**src/rtl/tx_rate_ctrl.sv**
```systemverilog
// Read-rate scheduler for a rate-matching FIFO: primes, reads at a fixed cadence,
// drains on request and flags underflow with a saturating event counter.
module tx_rate_ctrl #(
    parameter int DIVIDER = 120,
    parameter int ERR_W   = 8
) (
    input  logic             i_clk,
    input  logic             i_reset,
    input  logic             i_enable,
    input  logic             i_prog_full,
    input  logic             i_empty,
    input  logic             i_clear_err,
    output logic             o_rd_en,
    output logic             o_running,
    output logic [1:0]       o_state,
    output logic             o_underflow,
    output logic [ERR_W-1:0] o_err_cnt
);

    typedef enum logic [1:0] {
        IDLE  = 2'd0,
        PRIME = 2'd1,
        RUN   = 2'd2,
        DRAIN = 2'd3
    } state_t;

    localparam int               CNT_W    = $clog2(DIVIDER);
    localparam logic [CNT_W-1:0] CNT_LAST = CNT_W'(DIVIDER - 1);
    localparam logic [ERR_W-1:0] ERR_MAX  = '1;

    state_t           state;
    state_t           state_nxt;
    logic [CNT_W-1:0] cnt;
    logic [CNT_W-1:0] cnt_nxt;
    logic [CNT_W-1:0] cnt_wrap;
    logic             strobe;
    logic             rd_nxt;
    logic             uf_event;

    assign strobe   = ((state == RUN) || (state == DRAIN)) && (cnt == CNT_LAST);
    assign cnt_wrap = (cnt == CNT_LAST) ? '0 : cnt + CNT_W'(1);
    assign o_state  = state;

    always_comb begin
        state_nxt = state;
        cnt_nxt   = '0;
        rd_nxt    = 1'b0;
        uf_event  = 1'b0;
        case (state)
            IDLE: begin
                if (i_enable) state_nxt = PRIME;
            end
            PRIME: begin
                if (!i_enable)        state_nxt = IDLE;
                else if (i_prog_full) state_nxt = RUN;
            end
            RUN: begin
                // an underflow on the strobe outranks a simultaneous drain request
                if (strobe && i_empty) begin
                    uf_event  = 1'b1;
                    state_nxt = PRIME;
                end else begin
                    cnt_nxt = cnt_wrap;
                    rd_nxt  = strobe;
                    if (!i_enable) state_nxt = DRAIN;
                end
            end
            DRAIN: begin
                // empty at the strobe is the normal end of a drain
                if (strobe && i_empty) begin
                    state_nxt = IDLE;
                end else begin
                    cnt_nxt = cnt_wrap;
                    rd_nxt  = strobe;
                    if (i_enable) state_nxt = RUN;
                end
            end
            default: state_nxt = IDLE;
        endcase
    end

    always_ff @(posedge i_clk or posedge i_reset) begin
        if (i_reset) begin
            state       <= IDLE;
            cnt         <= '0;
            o_rd_en     <= 1'b0;
            o_running   <= 1'b0;
            o_underflow <= 1'b0;
            o_err_cnt   <= '0;
        end else begin
            state     <= state_nxt;
            cnt       <= cnt_nxt;
            o_rd_en   <= rd_nxt;
            o_running <= (state_nxt == RUN) || (state_nxt == DRAIN);
            if (i_clear_err) begin
                o_underflow <= 1'b0;
                o_err_cnt   <= '0;
            end else if (uf_event) begin
                o_underflow <= 1'b1;
                if (o_err_cnt != ERR_MAX) o_err_cnt <= o_err_cnt + ERR_W'(1);
            end
        end
    end

endmodule

```
**config.mk**
```make
export PLATFORM = ihp-sg13g2
export DESIGN_NAME = tx_rate_ctrl
export DESIGN_NICKNAME = d
export VERILOG_FILES = /design/src/rtl/tx_rate_ctrl.sv
export SDC_FILE = /design/constraint.sdc
export NUM_CORES = 1
export LEC_CHECK = 0
export BUFFER_PORTS_ARGS = -buffer_cell sg13g2_buf_2
export CELL_PAD_IN_SITES_DETAIL_PLACEMENT = 0
export CELL_PAD_IN_SITES_GLOBAL_PLACEMENT = 1
export CORE_UTILIZATION = 39
export DETAILED_ROUTE_END_ITERATION = 8
export GPL_TIMING_DRIVEN = 0
export MAX_ROUTING_LAYER = Metal4
export PLACE_DENSITY = 0.74
export SYNTH_ARGS = -nofsm -noshare
export SYNTH_HDL_FRONTEND = slang
export SYNTH_SLANG_ARGS = --single-unit
```
**constraint.sdc**
```tcl
create_clock -name i_clk -period 1.35 [get_ports i_clk]
set_clock_uncertainty 0.1 [all_clocks]
set_input_delay 0.3375 -clock i_clk [delete_from_list [all_inputs] [get_ports i_clk]]
set_output_delay 0.3375 -clock i_clk [all_outputs]
set_load 0.01 [all_outputs]
```
==> flow_summary.toml, run 1 <==
[outcome]
status = "complete, no violations"

[clock_network]
cts_buffer_depth = 2
path_clk_slew_ps = 60
worstSkewPairLatency_ps = 190
clock_sinks = 19
clock-root-buffer = "buf_2"
h-tree-depth = 2
hold_buffers = 0
tritoncts = "done"
cts_buffers = 5

[sta]
drv_slew = 0
tightest_slew_ps = 232.3
finalHoldViolCount = 0
min_period_over_period_pct = 94.69
max-slew-margin-rel_pct = 90.73
fin_ws_ps = 71.64
fmax_ghz = 0.7823
setup_violations = 0
drv_fanout = 0
grt_setup_unrepaired = "yes"
post-route-min-period_ps = 1278

[final_layout]
nNetsFinal = 150
area_growth_pct = 17.64
drive_gt1_share_pct = 19.58
final_area_um2 = 2081
diodes = 0
fin_util_pct = 48.54
final_cells = 143

[floorplan]
die_w_um = 102.4
die_height_um = 102.4
die-area_um2 = 10480
coreArea_um2 = 4287
io-pin-count = 19
tapCellCount = 0
num_rows = 17
initial_utilization_pct = 41.26

[critical_path]
crit_fanout = 8
cp_data_required_time_ps = 1330
cpLargestDelayFamily = "simple AND/OR/NAND/NOR gates"
cpMaxStageDelayCell = "or4_1"
endpoint = "o_err_cnt[4]"
worstPathBufferInverterCount = 0
crit_cells = 4
reg2reg_slack_ps = 70
ff2ff_path_depth = 4
cp-end-kind = "register"
path_class = "register to register"
crit_chain = "nand3b_1, or4_1, nor4_2, mux2_1"
timing.rr.start = "o_running"
arrival_ps = 1260
r2r-end = "o_err_cnt[4]"
slowest_delay_ps = 300
worstSetupStartpointType = "register"
critPathLaunch = "o_running"

[grt]
grt_pass1_wl_um = 5486
grt.overflow.total = 0
antenna_found_initial = 0
grt.busiest_layer = "Metal2"
metal4_usage_pct = 0
use_metal3_pct = 7.297
gr-usage-all-layers_pct = 6.587
grtUsagemetal2_pct = 12.21
grt_start_max_net_pins = 9
grt_pass1_vias = 926

[placement]
placement.cell_area_um2 = 1960
dp_cells = 131
placement.io_buffers = 17
pre_cts_slack_ps = -120.3
dp_hpwl_um = 2354
place_congestion = 0.5944

[min_path]
worstHoldPathType = "input pin to register"

[logic_synthesis]
ys_top_cells_by_count = "19 x dfrbpq_1, 13 x a21oi_1, 11 x o21ai_1"
syn_avg_cell_area_um2 = 16.23
syn_nets = 115
synthFlopType = "dfrbpq_1"
synthesis.area_um2 = 1769
postSynthCellCount = 109
yosysTopAreaCellShare_pct = 52.62
ys_warn_count = 1
netlist_top_cells_area = "dfrbpq_1 53%, a21oi_1 6.7%, o21ai_1 5.6%"
yosysTopAreaCell = "dfrbpq_1"
ys_seq_area_share_pct = 52.62
synth.distinct_cells = 22
synth_most_common_cell = "dfrbpq_1"
ys_ff_latch = 19

[drt]
wl_per_cell_um = 22.73
wirelength_um = 3250
vias_per_cell = 6.091
drt-pass1-iter-count = 4
drt-initial-drc-count = 50
detail-route-antenna-nets = 0
vias = 871
drc_errors = 0

[power_and_ir_drop]
power_density_nw_per_um2 = 618.3
max-vdd-ir-drop_uv = 4279
p_leak_nw = 142.3

[run]
cap_violations = 0
-- state kept, by name (all words and copies together), names as in the netlist --
name         cells
cnt              7
o_err_cnt        8
o_rd_en          1
o_running        1
o_state          1
o_underflow      1
-- placed cells by master (no fill, tap or decap), drive strengths merged, types with 2 or more instances in the layout --
master  netlist  layout
nor2         10      10
a21oi        13      13
or4           2       2
buf           4      37
and3          2       2
nor4          5       5
mux2          3       3
dfrbpq       19      19
o21ai        11      11
inv           9      10
nor2b         2       2
nand2         9       9
nand3b        4       4
nor3          2       2
nand3         8       8
-- worst min path at each step --
stage                startpoint  cells past startpoint           end  slack (ps)
finish              i_clear_err                      2  o_err_cnt[3]         200
global route        i_clear_err                      2  o_err_cnt[3]         190
CTS                 i_clear_err                      2  o_err_cnt[3]         190
detailed placement  o_underflow                      2   o_underflow         190
global placement    o_underflow                      2   o_underflow         180
floorplan                cnt[0]                      1        cnt[0]         170
-- cell families after synthesis --
kind of cell           Yosys count  synth area share [%]
buffers and inverters           13                 4.410
flip-flops                      19                 52.62
AO/OA/AOI/OAI                   24                 12.31
XOR/XNOR                         2                 1.641
AND/OR/NAND/NOR                 48                 25.95
multiplexers                     3                 3.077
-- through the flow --
| step | power (mW) | hold slack, ps | TNS [ps] |
|---|---|---|---|
| 2_1_floorplan | 1.033 | 174.4 | 0 |
| 3_3_place_gp | 1.095 | 183.8 | -256.4 |
| 3_5_place_dp | 1.105 | 186.7 | -278.4 |
| 4_1_cts | 1.295 | 193.8 | 0 |
| 5_1_grt | 1.349 | 193.6 | -4.134 |
| 6_report | 1.287 | 195.4 | 0 |
-- worst register-to-register path: cells and delay by family (launching register included) --
kind	cells	stage delay, ps
DFF	1	240
muxes	1	190
and+or+nand+nor	3	650
-- what timing repair did --
item	CTS	global route
gates resized for setup	0	4
setup endpoints to repair	2	8
pin swaps	2	2
setup buffers	4	2
-- layer usage --
metal	routed length (um)	up-vias	part of all wire (%)
Metal1	-	464	-
Metal2	1757	391	54
Metal3	1432	16	44
Metal4	60	0	1.8
Metal5	0	-	0
-- where the power goes --
group	internal (mW)	total, mW	switching [mW]
clock network	0.0758	0.193	0.117
logic	0.0821	0.184	0.102
registers	0.860	0.910	0.0501
-- cell type report --
type | count | area, um2
fillers | 269 | 2206
flip-flops and latches | 19 | 932.6
multi-input cells | 77 | 782.0
repair buffers | 28 | 235.9
inverters | 9 | 48.99
clock buffers | 5 | 45.36
plain buffers | 4 | 30.84
clock inverters | 1 | 5.443
Power figures use the tool's default switching activity.
==> run 2: changes to the inputs <==
--- a/config.mk
+++ b/config.mk
@@ -14,4 +14,5 @@
 export MAX_ROUTING_LAYER = Metal4
 export PLACE_DENSITY = 0.74
+export SLEW_MARGIN = 10
 export SYNTH_ARGS = -nofsm -noshare
 export SYNTH_HDL_FRONTEND = slang
==> constraint.sdc (replaced) <==
create_clock -name i_clk -period 1.35 [get_ports i_clk]
set_clock_uncertainty 0.1 [all_clocks]
set_input_delay 0.0675 -clock i_clk [delete_from_list [all_inputs] [get_ports i_clk]]
set_output_delay 0.0675 -clock i_clk [all_outputs]
set_load 0.01 [all_outputs]
==> run 2 against run 1 <==
Routed wire length grew 2.3%. Combinational power grew 8%. Power grew 1.1%. Via count grew 1.3%. Hold slack lost 37 ps. Non-clock buffer count grew 6. First-iteration DRC count grew 36%. Sequential cell count is the same. Final cell count grew 4.2%. Critical path type is now input pin to register. Count of clock-buffer cells in the layout is the same. Sequential power is essentially flat. Highest routed layer unchanged.
==> flow_summary.toml, run 2 (synthesized netlist as in run 1, its figures left out) <==
[outcome]
status = "complete, no violations"

[final_layout]
final_common_cell = "buf_2"
drive_gt1_share_pct = 18.79
reg.largest.list = "o_err_cnt (8), cnt (7)"
regMostFlops = "o_err_cnt"
fillers = 264
diodes = 0
nNetsFinal = 156
most-common-layout-cells = "24 x buf_2, 18 x dfrbpq_1, 15 x buf_1"
area_growth_pct = 22.15
largest_reg_flops = 8
final_area_um2 = 2161
fin_util_pct = 50.40

[drt]
drc_errors = 0
wl_per_cell_um = 22.32
vias = 882
vias_per_cell = 5.919
drt-pass1-iter-count = 4
wirelength_um = 3325
drt-initial-drc-count = 68
detail-route-antenna-nets = 0

[grt]
grt.overflow.total = 0
grt.busiest_layer = "Metal2"
metal4_usage_pct = 0
use_metal3_pct = 7.331
grt_pass1_vias = 943
grtUsagemetal2_pct = 12.53
antenna_found_initial = 0
grt_pass1_wl_um = 5616
grt_start_max_net_pins = 9
gr-usage-all-layers_pct = 6.698

[power_and_ir_drop]
max-vdd-ir-drop_uv = 4444
power_density_nw_per_um2 = 602.3
power_mw = 1.302
p_leak_nw = 139.0

[sta]
drv_slew = 0
min_period_over_period_pct = 97.38
fmax_ghz = 0.7607
tightest_slew_ps = 242.2
setup_violations = 0
drv_fanout = 0
post-route-min-period_ps = 1315
max-slew-margin-rel_pct = 90.34
finalHoldViolCount = 0

[critical_path]
cp_data_required_time_ps = 1330
timing.rr.start = "cnt[5]"
cpMaxStageDelayCell = "dlygate4sd3_1"
crit_chain = "dlygate4sd3_1, buf_2, nand3b_1, or4_1, nor4_2, mux2_1"
cpLargestDelayFamily = "simple AND/OR/NAND/NOR gates"
worstSetupStartpointType = "input pin"
ff2ff_path_depth = 5
path_class = "input pin to register"
arrival_ps = 1300
critPathLaunch = "i_empty"
slowest_delay_ps = 350
cp-end-kind = "register"
crit_fanout = 3
worstPathBufferInverterCount = 2
crit_cells = 6

[placement]
dp_hpwl_um = 2354
place_congestion = 0.5944
placement.io_buffers = 17
placement.cell_area_um2 = 1960

[clock_network]
h-tree-depth = 2
cts_buffer_depth = 2
cts_buffers = 5
worstSkewPairLatency_ps = 190
clock-root-buffer = "buf_2"
tritoncts = "done"
path_clk_slew_ps = 60
clock_sinks = 19

[floorplan]
die-area_um2 = 10480
tapCellCount = 0
coreArea_um2 = 4287
initial_utilization_pct = 41.26
die_w_um = 102.4
die_height_um = 102.4
io-pin-count = 19
num_rows = 17

[min_path]
worstHoldPathType = "input pin to asynchronous set/reset pin"

[run]
cap_violations = 0
## run 2: cell count changes in the layout (fill, tap and decap cells not counted)
cell	before	now
dlygate4sd3_1	0	4
buf_1	13	15
## run 2: cell type report
class,count,area (um2),share of cell area (%)
Buffer,4,30.84,1.427
Clock buffer,5,45.36,2.099
Clock inverter,1,5.443,0.2519
Inverter,9,48.99,2.267
Multi-Input combinational cell,77,782.0,36.19
Sequential cell,19,932.6,43.16
Timing Repair Buffer,34,315.7,14.61
## run 2: through the flow
step           std cells  hold WS, ps  setup slack [ps]  TNS (ps)
2_1_floorplan        109        70.37             95.01         0
3_3_place_gp         126        148.2            -52.30    -73.99
3_5_place_dp         131        135.3            -22.88    -29.99
4_1_cts              145        158.3             15.71         0
5_1_grt              149        168.4            -7.204    -7.204
6_report             149        158.6             35.35         0
## run 2: what timing repair did
action | in CTS | in global routing
setup endpoints to repair | 2 | 8
pin swaps | 2 | 2
hold buffers | 4 | 0
setup buffers | 4 | 4
hold endpoints to repair | 5 | 0
gates resized for setup | 0 | 4
## run 2: path summary, 6_finish.rpt
kind / end / slack, ps
max: o_err_cnt[4] / 40
min: o_err_cnt[6] / 160
max reg2reg: o_state[0] / 90
min reg2reg: o_underflow / 200
max in group asynchronous: cnt[6] / 680
min in group i_clk: o_underflow / 200
## run 2: where the power goes
part / switching (mW) / internal [mW]
Combinational: 0.106 / 0.0928
Clock: 0.117 / 0.0758
Sequential: 0.0498 / 0.860
Total: 0.273 / 1.03
## run 2: worst min-delay path, delay by kind of cell
kind	cells	cell delay, ps
buf+inv	3	250
## run 2: routing by layer
metal,up-vias,routed length [um],share of wire (%)
Metal5,-,0,0
Metal2,392,1853,56
Metal1,476,-,-
Metal3,14,1425,43
Metal4,0,47,1.4
==> run 3: changes to the inputs <==
- CORE_UTILIZATION: 39 -> 46
- PLACE_DENSITY: 0.74 -> 0.82
- clock period: 1.35 -> 1.61 ns (I/O delays scaled with it)
==> run 3 against run 2 <==
Critical endpoint unchanged. Via count fell by 4.6%. First-iteration DRC count fell by 21%. Final cell count fell by 5.4%. Critical path type is now register to register. Critical path depth fell by 2. Count of clock-buffer cells in the layout did not move. Global-route usage rose by 0.28 points. Power fell by 16%. Routed wire length fell by 8.9%.
==> flow_summary.toml, run 3 (synthesized netlist as in run 1, its figures left out) <==
[final_layout]
most-common-layout-cells = "22 x buf_2, 19 x dfrbpq_1, 13 x a21oi_1"
largest_reg_flops = 8
regMostFlops = "o_err_cnt"
nNetsFinal = 148
area_growth_pct = 17.33
reg.largest.list = "o_err_cnt (8), cnt (7)"
drive_gt1_share_pct = 16.31
diodes = 0
fin_util_pct = 55.86
final_common_cell = "buf_2"

[floorplan]
die-area_um2 = 9412
io-pin-count = 19
tapCellCount = 0
num_rows = 16
die_height_um = 97.02
die_w_um = 97.02
coreArea_um2 = 3716
initial_utilization_pct = 47.61

[grt]
gr-usage-all-layers_pct = 6.983
grt_pass1_vias = 846
grt_start_max_net_pins = 9
grt.overflow.total = 0
grt_pass1_wl_um = 5076
antenna_found_initial = 0

[drt]
wl_metal4_um = 31
metal2_length_um = 1653
top_layer = "Metal4"
drc_errors = 0
drt-initial-drc-count = 54
wirelength_um = 3030
wl_per_cell_um = 21.49
drt-pass1-iter-count = 4
vias = 841
vias_per_cell = 5.965
detail-route-antenna-nets = 0
wl_metal3_um = 1346

[sta]
setup_violations = 0
post-route-min-period_ps = 1420
grt_setup_unrepaired = "no"
max-slew-margin-rel_pct = 86.65
finalHoldViolCount = 0
min_period_over_period_pct = 88.21
tightest_slew_ps = 334.7
drv_slew = 0
fmax_ghz = 0.7041
fin_setup_tns_ps = 0
drv_fanout = 0

[critical_path]
worstSetupStartpointType = "register"
cp-end-kind = "register"
path_class = "register to register"
arrival_ps = 1390
crit_fanout = 6
cp_data_required_time_ps = 1580

[clock_network]
h-tree-depth = 2
path_clk_slew_ps = 60
clock_sinks = 19
postCtsSetupRepairBufs = 0
cts_buffer_depth = 2
tritoncts = "done"
cts_buffers = 5
clock-root-buffer = "buf_2"
ctsResizeCount = 0
worstSkewPairLatency_ps = 190
hold_buffers = 4

[power_and_ir_drop]
p_leak_nw = 112.1
max-vdd-ir-drop_uv = 4147
power_density_nw_per_um2 = 523.8

[min_path]
worstHoldPathType = "input pin to asynchronous set/reset pin"

[outcome]
status = "complete, no violations"

[run]
cap_violations = 0

[placement]
place_congestion = 0.5792
dp_hpwl_um = 2223
placement.io_buffers = 17
[run 3: changes by cell type in the layout (fill, tap and decap cells not counted), sizes merged]
cell and change:
buf -8
[run 3: cell type report]
cell class	instances	area (um2)
timing repair buffer	26	255.8
fill	206	1640
inverter	9	48.99
sequential	19	930.8
multi-input combinational	77	760.2
buffer	4	29.03
clock inverter	1	5.443
clock buffer	5	45.36
[run 3: stage by stage]
| stage | std cells | area (um2) | hold WS (ps) | setup WS (ps) | power (mW) |
|---|---|---|---|---|---|
| after floorplan | 109 | 1769 | 83.37 | 355.0 | 0.8661 |
| after global placement | 126 | 1923 | 159.5 | 221.2 | 0.9156 |
| after detailed placement | 131 | 1960 | 137.8 | 199.0 | 0.9287 |
| after CTS | 141 | 2076 | 162.1 | 183.9 | 1.094 |
| after global routing | 141 | 2076 | 160.2 | 95.37 | 1.146 |
| final | 141 | 2076 | 161.1 | 189.7 | 1.087 |
[run 3: per-layer routing]
metal,track usage (%),vias to the layer above
Metal2,13.32,375
Metal3,7.454,8
Metal4,0,0
Metal1,-,458
Metal5,-,-
[run 3: where the power goes]
part	switching [mW]	internal [mW]	total (mW)
sequential	0.0440	0.718	0.763
combinational	0.0877	0.0732	0.161
clock	0.100	0.0636	0.164
[run 3: worst max-delay path: stages (launching register included)]
cell and delay (ps):
dfrbpq_1 230, nand3_1 240, or4_1 320, nor4_1 210
mux2_1 200
[run 3: path summary, 6_finish.rpt]
path                             start           end  slack, ps  depth (start not counted)
max                             cnt[4]  o_err_cnt[4]        190                          4
min                            i_reset  o_err_cnt[7]        160                          3
max reg2reg                     cnt[4]  o_err_cnt[4]        190                          4
min reg2reg                o_underflow   o_underflow        200                          2
max in group asynchronous      i_reset        cnt[5]        950                          4
min in group i_clk         o_underflow   o_underflow        200                          2
